`config.mk`:
```
export PLATFORM = ihp-sg13g2
export DESIGN_NAME = result_tx_queue_flat
export DESIGN_NICKNAME = d
export VERILOG_FILES = /design/src/rtl/result_tx_queue_if.sv /design/src/rtl/result_tx_queue.sv /design/src/flat_wrapper.sv
export SDC_FILE = /design/constraint.sdc
export NUM_CORES = 1
export LEC_CHECK = 0
export BUFFER_PORTS_ARGS = -buffer_cell sg13g2_buf_2
export CAP_MARGIN = 0
export CORE_ASPECT_RATIO = 1.4
export CORE_MARGIN = 22
export CORE_UTILIZATION = 46
export CTS_CLUSTER_DIAMETER = 120
export DETAILED_ROUTE_END_ITERATION = 8
export SLEW_MARGIN = 20
export SYNTH_ARGS = -nofsm -noshare
export SYNTH_HDL_FRONTEND = slang
export SYNTH_SLANG_ARGS = --single-unit
```
`constraint.sdc`:
```
create_clock -name clk -period 1.7 [get_ports clk]
set_input_delay 0.255 -clock clk [delete_from_list [all_inputs] [get_ports clk]]
set_output_delay 0.255 -clock clk [all_outputs]
set_load 0.01 [all_outputs]
```
`src/rtl/result_tx_queue_if.sv`:
```
// Bundle of the push-side and UART-side signals of result_tx_queue.
// The optional sent_count wire exists only when RESULT_TXQ_SENT_COUNT_EN is defined.
interface result_tx_queue_if #(
  parameter int DEPTH = 16
);
  logic                     push;
  logic [15:0]              push_data;
  logic                     full;
  logic                     empty;
  logic [$clog2(DEPTH):0]   count;
  logic                     overflow;
  logic                     tx_ready;
  logic                     send_data;
  logic [15:0]              tx_num;
`ifdef RESULT_TXQ_SENT_COUNT_EN
  logic [15:0]              sent_count;

  modport master (
    output push, push_data, tx_ready,
    input  full, empty, count, overflow, send_data, tx_num, sent_count
  );
  modport slave (
    input  push, push_data, tx_ready,
    output full, empty, count, overflow, send_data, tx_num, sent_count
  );
`else
  modport master (
    output push, push_data, tx_ready,
    input  full, empty, count, overflow, send_data, tx_num
  );
  modport slave (
    input  push, push_data, tx_ready,
    output full, empty, count, overflow, send_data, tx_num
  );
`endif
endinterface

```
`src/rtl/result_tx_queue.sv`:
```
// Circular FIFO of signed 16-bit results feeding a single-word UART transmitter.
// Optional launch counter on sent_count is enabled by defining RESULT_TXQ_SENT_COUNT_EN.
module result_tx_queue #(
  parameter int DEPTH = 16
) (
  input logic               clk,
  input logic               reset,
  result_tx_queue_if.slave  bus
);
  localparam int AW = $clog2(DEPTH);
  localparam int CW = AW + 1;
  localparam logic [CW-1:0] FULL_LEVEL = CW'(DEPTH);

  typedef enum logic [1:0] {IDLE, LAUNCH, HOLDOFF, DRAIN} state_t;

  state_t          state;
  state_t          next_state;
  logic [15:0]     mem [DEPTH];
  logic [AW-1:0]   rd_ptr;
  logic [AW-1:0]   wr_ptr;
  logic [CW-1:0]   count_next;
  logic            pop;
  logic            push_ok;

  // NOTE: every signal written here gets a default first so no path leaves it unassigned (no latch).
  always_comb begin
    next_state = state;
    pop        = 1'b0;
    case (state)
      IDLE: begin
        if (!bus.empty && bus.tx_ready) begin
          pop        = 1'b1;
          next_state = LAUNCH;
        end
      end
      LAUNCH:  next_state = HOLDOFF;
      HOLDOFF: next_state = DRAIN;   // tx_ready is stale here while the UART drops it
      DRAIN: begin
        if (bus.tx_ready) next_state = IDLE;
      end
      default: next_state = IDLE;
    endcase
  end

  // A full queue still takes a push when the head leaves on the same edge.
  assign push_ok = bus.push && (!bus.full || pop);

  always_comb begin
    count_next = bus.count;
    case ({push_ok, pop})
      2'b10:   count_next = bus.count + CW'(1);
      2'b01:   count_next = bus.count - CW'(1);
      default: count_next = bus.count;
    endcase
  end

  // NOTE: sequential state uses non-blocking assignments so every flop samples pre-edge values.
  always_ff @(posedge clk) begin
    if (reset) begin
      state         <= IDLE;
      rd_ptr        <= '0;
      wr_ptr        <= '0;
      bus.count     <= '0;
      bus.empty     <= 1'b1;
      bus.full      <= 1'b0;
      bus.overflow  <= 1'b0;
      bus.send_data <= 1'b0;
      bus.tx_num    <= '0;
    end else begin
      state         <= next_state;
      bus.count     <= count_next;
      bus.empty     <= (count_next == '0);
      bus.full      <= (count_next == FULL_LEVEL);
      bus.send_data <= pop;
      if (bus.push && !push_ok) bus.overflow <= 1'b1;
      if (push_ok) wr_ptr <= wr_ptr + AW'(1);
      if (pop) begin
        rd_ptr     <= rd_ptr + AW'(1);
        bus.tx_num <= mem[rd_ptr];
      end
    end
  end

  // NOTE: the storage array is deliberately not reset; the pointers and count define validity.
  always_ff @(posedge clk) begin
    if (push_ok) mem[wr_ptr] <= bus.push_data;
  end

`ifdef RESULT_TXQ_SENT_COUNT_EN
  always_ff @(posedge clk) begin
    if (reset) begin
      bus.sent_count <= '0;
    end else if (state == LAUNCH) begin
      bus.sent_count <= bus.sent_count + 16'd1;
    end
  end
`endif

endmodule

```
`src/flat_wrapper.sv`:
```
// flat-port wrapper written by rule: the top's interface ports become plain ports
module result_tx_queue_flat 
#(
  parameter int DEPTH = 16
)
  (clk, reset, bus_push, bus_push_data, bus_tx_ready, bus_full, bus_empty, bus_count, bus_overflow, bus_send_data, bus_tx_num);
  result_tx_queue_if #(.DEPTH(DEPTH)) bus_i ();
  input logic clk;
  input logic reset;
  input wire logic [$bits(bus_i.push)-1:0] bus_push;
  input wire logic [$bits(bus_i.push_data)-1:0] bus_push_data;
  input wire logic [$bits(bus_i.tx_ready)-1:0] bus_tx_ready;
  output wire logic [$bits(bus_i.full)-1:0] bus_full;
  output wire logic [$bits(bus_i.empty)-1:0] bus_empty;
  output wire logic [$bits(bus_i.count)-1:0] bus_count;
  output wire logic [$bits(bus_i.overflow)-1:0] bus_overflow;
  output wire logic [$bits(bus_i.send_data)-1:0] bus_send_data;
  output wire logic [$bits(bus_i.tx_num)-1:0] bus_tx_num;
  assign bus_i.push = bus_push;
  assign bus_i.push_data = bus_push_data;
  assign bus_i.tx_ready = bus_tx_ready;
  assign bus_full = bus_i.full;
  assign bus_empty = bus_i.empty;
  assign bus_count = bus_i.count;
  assign bus_overflow = bus_i.overflow;
  assign bus_send_data = bus_i.send_data;
  assign bus_tx_num = bus_i.tx_num;
  result_tx_queue #(.DEPTH(DEPTH)) u_core (.clk(clk), .reset(reset), .bus(bus_i));
endmodule
```
Yosys cells after proc, flatten, opt, wreduce, memory -nomap -nowiden
Memory sizes are Yosys's and may differ from the RTL's. A register that Yosys moved wholly into a read port is not among the register bits.
Index checks and enable logic that the tools add are counted.
{ "word_totals": {"reg_bits": 19, "mem_bits_rw": 256, "out_inout_bits": 25, "n_memories": 1} }
{ "mem_list": {"columns": ["name", "depth", "word_bits", "rd", "rd_ports_with_merged_regs", "write_ports", "line", "text"], "rows": [
  ["u_core.mem", 16, 16, 1, 1, 1, "result_tx_queue.sv:18", "logic [15:0] mem [DEPTH];"]
]} }
{ "classes": {"n_addsub": 4, "n_eq_ne": 8, "n_mux": 8, "n_reduce_logical": 10} }
{ "op_table": {"columns": ["cell", "n"], "rows": [
  ["one-hot mux 5 bit (2 select lines)", 1],
  ["adder 4 x 1 -> 4 bit (second input constant)", 2],
  ["one-hot mux 2 bit (4 select lines)", 1],
  ["== test 2 bit (second input constant)", 3],
  ["adder 5 x 1 -> 5 bit (second input constant)", 1],
  ["== test 5 bit (second input constant)", 1],
  ["logical NOT 5 bit", 1],
  ["subtractor 5 x 1 -> 5 bit (second input constant)", 1],
  ["== test 2 x 1 -> 1 bit (second input constant)", 2],
  ["2-to-1 mux 1 bit", 4],
  ["2-to-1 mux 2 bit", 2],
  ["logical AND 1 bit", 3],
  ["logical NOT 1 bit", 3],
  ["logical NOT 2 bit", 1],
  ["inequality test 2 x 1 -> 1 bit (second input constant)", 1],
  ["inequality test 2 bit (second input constant)", 1],
  ["AND reduction 2 bit", 1],
  ["logical OR 1 bit", 1]
]} }

Longest topological paths before layout
Gate-level depths: netlist (run 1).
{ "depth": {"word_depth": 9, "mapped_depth": 10, "depth_no_buf": 5} }

Worst setup path after synthesis (run 1)
OpenSTA, ideal clock, no wires.
{ "synth_path": {"kind": "input -> register", "start": "in bus_tx_ready", "end": "mem u_core.mem[15][10]", "setup_ns": 0.118, "t_arrival_ns": 1.249, "required_time_ns": 1.582, "setup_slack_ns": 0.333, "stages": 10, "path_buffers": 5, "cell_sequence": "nand2b_1 > buf_2 > o21ai_1 > buf_4 > and4_1 > buf_2 > nand3_1 > buf_4 > buf_8 > mux2_1"} }
{ "synth_between": {"elab_chain_cells": 7} }
{ "synth_lines": {"columns": ["item", "line", "text"], "rows": [
  ["start, declared", "flat_wrapper.sv:12", "input wire logic [$bits(bus_i.tx_ready)-1:0] bus_tx_ready;"],
  ["logical AND 1 bit", "result_tx_queue.sv:31", "if (!bus.empty && bus.tx_ready) begin"],
  ["2-to-1 mux 1 bit", "result_tx_queue.sv:31", null],
  ["2-to-1 mux 1 bit", "result_tx_queue.sv:29", "case (state)"],
  ["logical OR 1 bit", "result_tx_queue.sv:46", "assign push_ok = bus.push && (!bus.full || pop);"],
  ["logical AND 1 bit", "result_tx_queue.sv:46", null],
  ["2-to-1 mux 1 bit", "result_tx_queue.sv:86", "if (push_ok) mem[wr_ptr] <= bus.push_data;"],
  ["2-to-1 mux 1 bit (not written as such)", "result_tx_queue.sv:86", null],
  ["end, declared", "result_tx_queue.sv:18", null]
]} }
No other way between the ends.

Final worst setup path (run 1)
{ "layout_path": {"start": "reg u_core.state[1]", "end": "mem u_core.mem[15][2]"} }
{ "layout_between": {"elab_chain_cells": 6} }
{ "layout_lines": {"columns": ["item", "line", "text"], "rows": [
  ["start, declared", "result_tx_queue.sv:16", "state_t state;"],
  ["start signal, assigned", "result_tx_queue.sv:70", "state <= next_state;"],
  ["logical NOT 2 bit", "result_tx_queue.sv:29", null],
  ["2-to-1 mux 1 bit", "result_tx_queue.sv:29", null],
  ["logical OR 1 bit", "result_tx_queue.sv:46", null],
  ["logical AND 1 bit", "result_tx_queue.sv:46", null],
  ["2-to-1 mux 1 bit", "result_tx_queue.sv:86", null],
  ["2-to-1 mux 1 bit (not written as such)", "result_tx_queue.sv:86", null]
]} }
No other way between the ends.

==> results of run 1 <==
[critical path, stage by stage, from the launching register on]
cell and delay (ps):
dfrbpq_1 200, or2_2 180, o21ai_1 150, buf_2 150
and4_1 240, nand3_1 140, buf_2 220, mux2_1 170
[flip-flops by register name, indices dropped and copies added, names as in the netlist, 2 cells and up]
signal / flops
u_core.bus.count: 5
u_core.bus.tx_num: 16
u_core.mem: 256
u_core.rd_ptr: 4
u_core.state: 2
u_core.wr_ptr: 4
[cells in the final DEF, fill, tap and decap left out]
cell type	count
nor4_2	1
nand3_1	4
a21oi_1	14
inv_1	10
buf_4	16
and3_1	2
mux2_1	257
nor2b_1	5
tiehi	291
xnor2_1	7
and4_1	1
or3_1	1
nand2b_2	1
buf_16	41
nor3_1	5
a221oi_1	11
nor2_1	18
and2_1	11
nand4_1	7
mux4_1	70
xor2_1	4
buf_2	72
nor4_1	2
buf_8	17
o21ai_1	16
or2_1	5
nand2b_1	8
a22oi_1	12
nand2_1	21
or2_2	2
buf_1	78
dfrbpq_1	291
[metrics by stage]
stage / util / cells / setup TNS [ps] / area, um^2 / power (mW)
after floorplan: - / 1177 / 0 / 26350 / 11.70
after global placement: 0.5174 / 1250 / 0 / 26930 / 12.08
after detailed placement: 0.5174 / 1250 / -25.13 / 26930 / 12.10
after CTS: 0.5573 / 1300 / 0 / 29000 / 17.97
after global routing: 0.5577 / 1301 / -392.6 / 29020 / 18.39
final: 0.5577 / 1301 / 0 / 29020 / 17.90
[layer usage]
layer	global-route usage	part of all wire
Metal5	0	0
Metal4	0.0004698	0.014
Metal2	0.2019	0.57
Metal3	0.1152	0.42
[cell type report]
type | instances | area (um^2)
fillers | 2589 | 23020
clock buffers | 50 | 2072
repair buffers | 174 | 1640
multi-input cells | 485 | 8889
inverters | 10 | 54.43
flip-flops and latches | 291 | 14260
tie cells | 291 | 2112
[kinds of logic after synthesis]
| group | count (synthesis) |
|---|---|
| muxes | 327 |
| DFF | 291 |
| buffers and inverters | 110 |
| and+or+nand+nor | 94 |
| AOI/OAI and AO/OA | 53 |
| xor gates and xnor gates | 11 |
| other | 1 |
[worst max-delay path by stage]
stage | startpoint | to | slack [ps] | depth (start not counted)
after floorplan | bus_tx_ready | u_core.mem[15][10] | 330 | 10
after global placement | bus_tx_ready | u_core.mem[12][1] | 20 | 8
after detailed placement | bus_tx_ready | u_core.mem[12][1] | -7 | 8
after CTS | u_core.state[1] | u_core.mem[12][5] | 20 | 7
after global routing | u_core.state[1] | u_core.mem[14][10] | -30 | 7
final | u_core.state[1] | u_core.mem[15][2] | 140 | 7
[report_power, final]
| part | switching (mW) | internal [mW] | total (mW) |
|---|---|---|---|
| sequential | 0.279 | 10.3 | 10.6 |
| combinational | 0.557 | 0.893 | 1.45 |
| clock | 1.99 | 3.88 | 5.87 |
[repair_timing]
action / 4_1_cts / 5_1_grt
setup endpoints to repair: 1 / 111
pin swaps: 0 / 2
setup buffers: 0 / 1
cloned: 0 / 0
gates resized for setup: 1 / 4
==> summary.md, run 1 <==
| Metric | Value |
|---|---|
| Largest net degree at the start of global routing | `9` |
| Total grt overflow | `0` |
| Ratio of cells with drive above 1 in the final layout | `0.1153` |
| Distinct cell type count after synthesis | `30` |
| Area delta synth->final | `19.69%` |
| Tmin final | `1564 ps` |
| WL per Instance | `33.30 um` |
| Slew HR | `0.8282` |
| Status | `finished, final reports clean` |
| Initial antenna violation count | `0` |
| DRC | `0` |
| Core Box Area | `52,040 um^2` |
| Post-Syn Instances | `887` |
| RSZ-0062 raised after global routing | `yes` |
| Die area | `75,140 um^2` |
| Cell taking the most area after synthesis | `dfrbpq_1` |
| Pwr dens | `616.6 nW/um^2` |
| Ant. Diodes | `0` |
| Critical path class | `reg -> reg` |
| Tightest hold margin | `140.1 ps` |
| R2r endpoint | `u_core.mem[15][2]` |
| CP Capture Type | `flop` |
| Crit path launch type | `flop` |
| Pre-CTS setup slack | `-7.040 ps` |
| FP Rows | `71` |
| Clock Skew | `11.53 ps` |
| Iteration-0 DRC count of the detailed router | `364` |
| Worst slew pin tran | `430.9 ps` |
| Vias in the first global route | `8,500` |
| Seq cells post-synth | `291` |
| H-tree depth | `3` |
| Critical path arrival | `1750 ps` |
| Hpwl dp | `32,250 um` |
| Sink Count | `291` |
| CP max FO | `8` |
| Max-fanout violation count | `0` |
| Sequential area share after synthesis | `0.5879` |
| Syn Area/Cell | `27.34 um^2` |
| Worst hold path startpoint | `bus_tx_ready` |
| Worst hold-check path type | `in -> reg` |
| Leak Pwr | `1642 nW` |
| Mux cell area share after synthesis | `0.3023` |
| Leading post-synthesis cells by cell area | `dfrbpq_1 59%, mux2_1 19%, mux4_1 11%` |
| Xor and xnor area share after synthesis | `0.006585` |
| Simple-gate area share of the yosys netlist | `0.03412` |
| Max_cap viols | `0` |
| TritonCTS clock tree | `done` |
| Worst Hold Path EP | `u_core.state[0]` |
| Total number of vias | `7,681` |
| Cell depth of the worst flop-to-flop path | `7` |
| Reg2Reg Setup Slack | `140 ps` |
| Compound-Gate Fraction of Synth Area | `0.02318` |
| Clock root buffer master | `buf_8` |
| GP Congestion | `0.4881` |
| Top_reg_cell synth | `dfrbpq_1` |
| Die Wd | `238.0 um` |
| WL Metal2 | `24,580 um` |
| Final setup vio count | `0` |
| Metal4 Wirelength | `596 um` |
| Final WS setup | `136.2 ps` |
| IO Count | `45` |
| Most numerous cell in the Yosys netlist | `dfrbpq_1` |
| Metal3 WL | `18,150 um` |
| Netlist Area Pre-Place | `24,250 um^2` |
| First-pass GRT wire length | `65,110 um` |
| Maximum VDD drop | `7675 uV` |
| Synth top cells by count | `291 x dfrbpq_1, 257 x mux2_1, 70 x mux4_1, 64 x buf_1, 21 x nand2_1` |
| Largest family of logic cells by synthesized area | `multiplexers` |
| Tot GR Track Use | `0.07679` |
| Tap Cells | `0` |
| Iteration count of the initial detailed-routing pass | `5` |
| Final period utilization | `0.9199` |
| Die Ht | `315.7 um` |
| Fin. max-slew vios | `0` |
| CTS Buf Count | `46` |
| Final Hold Fails | `0` |
| DRT antenna net count | `0` |
| Cts-stage hold buffer count | `0` |
| Synth warn | `1` |
| Clk slew on worst S/H paths | `30 ps` |
| Fin nets | `1,319` |
| Worst EP required | `1890 ps` |
| CTS Buffer Depth | `3` |
| Clock insertion delay at the later pin of the skew report | `310 ps` |
| Post-synth top area share | `0.5879` |
| Initial Utilization | `0.4659` |
| Port buffer count | `44` |
| Routed vias/inst | `5.904` |
| Critical R2R Launch | `u_core.state[1]` |
| Routed WL | `43,330 um` |
| Fmax | `0.6395 GHz` |
| Worst Hold Path Cells | `2` |
No activity file was read; power rests on OpenSTA's default activity.
==> run 2: changes to the inputs <==
--- a/config.mk
+++ b/config.mk
@@ -12,6 +12,7 @@
 export CORE_UTILIZATION = 46
 export CTS_CLUSTER_DIAMETER = 120
 export DETAILED_ROUTE_END_ITERATION = 8
+export PLACE_DENSITY_LB_ADDON = 0.3
 export SLEW_MARGIN = 20
 export SYNTH_ARGS = -nofsm -noshare
 export SYNTH_HDL_FRONTEND = slang
==> run 2 against run 1 <==
Against the previous run:
- global-route usage fell by 0.18 points
- register-to-register slack got worse by 30 ps
- combinational power fell by 3%
- critical path type unchanged
- total power barely moved
- fmax fell by 1.9%
- clock-buffer cell count did not move
- utilization fell by 0.22 points
- final area fell by 0.39%
- first-iteration DRC count fell by 9.9%
- via count fell by 0.66%
- sequential cell count did not move
- clock power barely moved
==> summary.md, run 2 (synthesis results as in run 1) <==
| Metric | Value |
|---|---|
| Status | `finished, final reports clean (unchanged)` |
| Post-CTS Setup Inserts | `0 (unchanged)` |
| Register name with the most flops | `u_core.mem (unchanged)` |
| Critical path's slowest cell | `nand4_1 (was and4_1)` |
| Post-CTS sizing | `0 (was 1)` |
| Die area | `75,140 um^2 (unchanged)` |
| Max incr delay on CP | `370 ps (was 240 ps)` |
| Clk slew on worst S/H paths | `30 ps (about the same)` |
| Vias in the first global route | `8,268 (was 8,500)` |
| Number of flip-flops in the largest register | `256 (unchanged)` |
| Fmax | `0.6275 GHz (was 0.6395 GHz)` |
| Placed cell area | `26,840 um^2 (was 26,930 um^2)` |
| Worst slew pin tran | `436.5 ps (was 430.9 ps)` |
| Crit path launch type | `flop (unchanged)` |
| Sink Count | `291 (unchanged)` |
| Hpwl dp | `31,650 um (was 32,250 um)` |
| IO Count | `45 (unchanged)` |
| WL per Instance | `32.74 um (was 33.30 um)` |
| H-tree depth | `3 (unchanged)` |
| Pwr dens | `618.6 nW/um^2 (was 616.6 nW/um^2)` |
| Worst hold-check path type | `in -> reg (unchanged)` |
| Commonest non-fill, non-tap cells in the layout | `291 x dfrbpq_1, 291 x tiehi, 257 x mux2_1 (unchanged)` |
| Tmin final | `1594 ps (was 1564 ps)` |
| Slew HR | `0.8259 (was 0.8282)` |
| Iteration count of the initial detailed-routing pass | `4 (was 5)` |
| Largest net degree at the start of global routing | `9 (unchanged)` |
| Clock insertion delay at the later pin of the skew report | `310 ps (about the same)` |
| Tap Cells | `0 (unchanged)` |
| Fin. max-slew vios | `0 (unchanged)` |
| Reg2Reg Setup Slack | `110 ps (was 140 ps)` |
| Maximum VDD drop | `6308 uV (was 7675 uV)` |
| Initial Utilization | `0.4659 (unchanged)` |
| Clock root buffer master | `buf_8 (unchanged)` |
| Area delta synth->final | `19.22% (was 19.69%)` |
| Worst hold path startpoint | `reset (was bus_tx_ready)` |
| TritonCTS clock tree | `done (unchanged)` |
| Max-fanout violation count | `0 (unchanged)` |
| Initial antenna violation count | `0 (unchanged)` |
| Largest regs | `u_core.mem x256, u_core.bus.tx_num x16, u_core.bus.count x5 (unchanged)` |
| Cell depth of the worst flop-to-flop path | `6 (was 7)` |
| Leak Pwr | `1649 nW (was 1642 nW)` |
| Final WS setup | `106.4 ps (was 136.2 ps)` |
| Critical R2R Launch | `u_core.state[0] (was u_core.state[1])` |
| Placed cell count | `1,243 (was 1,250)` |
| Routed WL | `42,330 um (was 43,330 um)` |
| Worst Hold Path EP | `u_core.bus.overflow (was u_core.state[0])` |
| Cts-stage hold buffer count | `0 (unchanged)` |
| CP max FO | `7 (was 8)` |
| GP Congestion | `0.4879 (was 0.4881)` |
| Die Wd | `238.0 um (unchanged)` |
| DRT antenna net count | `0 (unchanged)` |
| CP Capture Type | `flop (unchanged)` |
| Total power | `17.88 mW (was 17.90 mW)` |
| Final period utilization | `0.9374 (was 0.9199)` |
| Port buffer count | `44 (unchanged)` |
| RSZ-0062 raised after global routing | `no (was yes)` |
| CTS Buffer Depth | `3 (unchanged)` |
| Worst Hold Path Cells | `2 (unchanged)` |
| Tot GR Track Use | `0.07495 (was 0.07679)` |
| Clock Skew | `9.456 ps (was 11.53 ps)` |
| R2r endpoint | `u_core.mem[8][9] (was u_core.mem[15][2])` |
| Fin area | `28,910 um^2 (was 29,020 um^2)` |
| Final Hold Fails | `0 (unchanged)` |
| Routed vias/inst | `5.901 (was 5.904)` |
| Pre-CTS setup slack | `52.58 ps (was -7.040 ps)` |
| Total grt overflow | `0 (unchanged)` |
| DRC | `0 (unchanged)` |
| Iteration-0 DRC count of the detailed router | `328 (was 364)` |
| Setup_tns | `0 ps (unchanged)` |
| CTS Buf Count | `46 (unchanged)` |
| First-pass GRT wire length | `63,620 um (was 65,110 um)` |
| FP Rows | `71 (unchanged)` |
| Final setup vio count | `0 (unchanged)` |
| Max_cap viols | `0 (unchanged)` |
| Non-filler cells, final | `1,293 (was 1,301)` |
| Die Ht | `315.7 um (unchanged)` |
| Fin nets | `1,311 (was 1,319)` |
| Ratio of cells with drive above 1 in the final layout | `0.1090 (was 0.1153)` |
| Ant. Diodes | `0 (unchanged)` |
| Critical path arrival | `1780 ps (was 1750 ps)` |
| Core Box Area | `52,040 um^2 (unchanged)` |
| Total number of vias | `7,630 (was 7,681)` |
| Critical path class | `reg -> reg (unchanged)` |
| Critical Path Start | `u_core.state[0] (was u_core.state[1])` |
| CP cell instances | `or2_1 -> o21ai_1 -> buf_1 -> nand4_1 -> buf_2 -> mux2_1 (was or2_2 -> o21ai_1 -> buf_2 -> and4_1 -> nand3_1 -> buf_2 -> mux2_1)` |
| Worst EP required | `1890 ps (about the same)` |
==> run 2: cell types whose count changed in the layout (fill, tap and decap cells not counted), moves of 2 or more <==
cell,previous run,this run
or2_2,2,0
or2_1,5,7
buf_4,16,12
buf_1,78,76
==> run 2: per-layer routing <==
layer / up-vias / global-route usage / wire (um)
Metal5: - / 0 / 0
Metal4: 0 / 0.0008222 / 639
Metal3: 85 / 0.1074 / 17070
Metal2: 3493 / 0.2033 / 24620
Metal1: 4052 / - / -
==> run 2: power breakdown <==
| group | total, mW | internal (mW) | switching, mW |
|---|---|---|---|
| sequential | 10.6 | 10.3 | 0.294 |
| combinational | 1.40 | 0.880 | 0.525 |
| clock | 5.89 | 3.88 | 2.01 |
==> run 2: final cells by class <==
cell class                      count  area [um^2]
Fill cell                        2583        23140
Sequential cell                   291        14260
Multi-Input combinational cell    485         8880
Tie cell                          291         2112
Clock buffer                       50         2072
Timing Repair Buffer              166         1535
Inverter                           10        54.43
==> run 2: how the worst max path moves through the flow <==
stage	endpoint	slack [ps]	cells after the start
after floorplan	u_core.mem[15][10]	330	10
after global placement	u_core.mem[8][8]	60	7
after detailed placement	u_core.mem[12][13]	50	8
after CTS	u_core.mem[12][13]	100	7
after global routing	u_core.mem[12][7]	2	7
final	u_core.mem[8][9]	110	6
==> run 2: per-stage QoR <==
stage	utilization	hold WS [ps]
floorplan	-	287.3
global placement	0.5157	289.7
detailed placement	0.5157	292.0
CTS	0.5555	86.51
global route	0.5555	89.51
finish	0.5555	113.5
==> run 2: critical path, delay by kind of cell (launching register included) <==
| family | cells | cell delay (ps) |
|---|---|---|
| buf+inv | 2 | 430 |
| mux | 1 | 170 |
| flops | 1 | 190 |
| compound gates | 1 | 130 |
| simple gates | 2 | 540 |
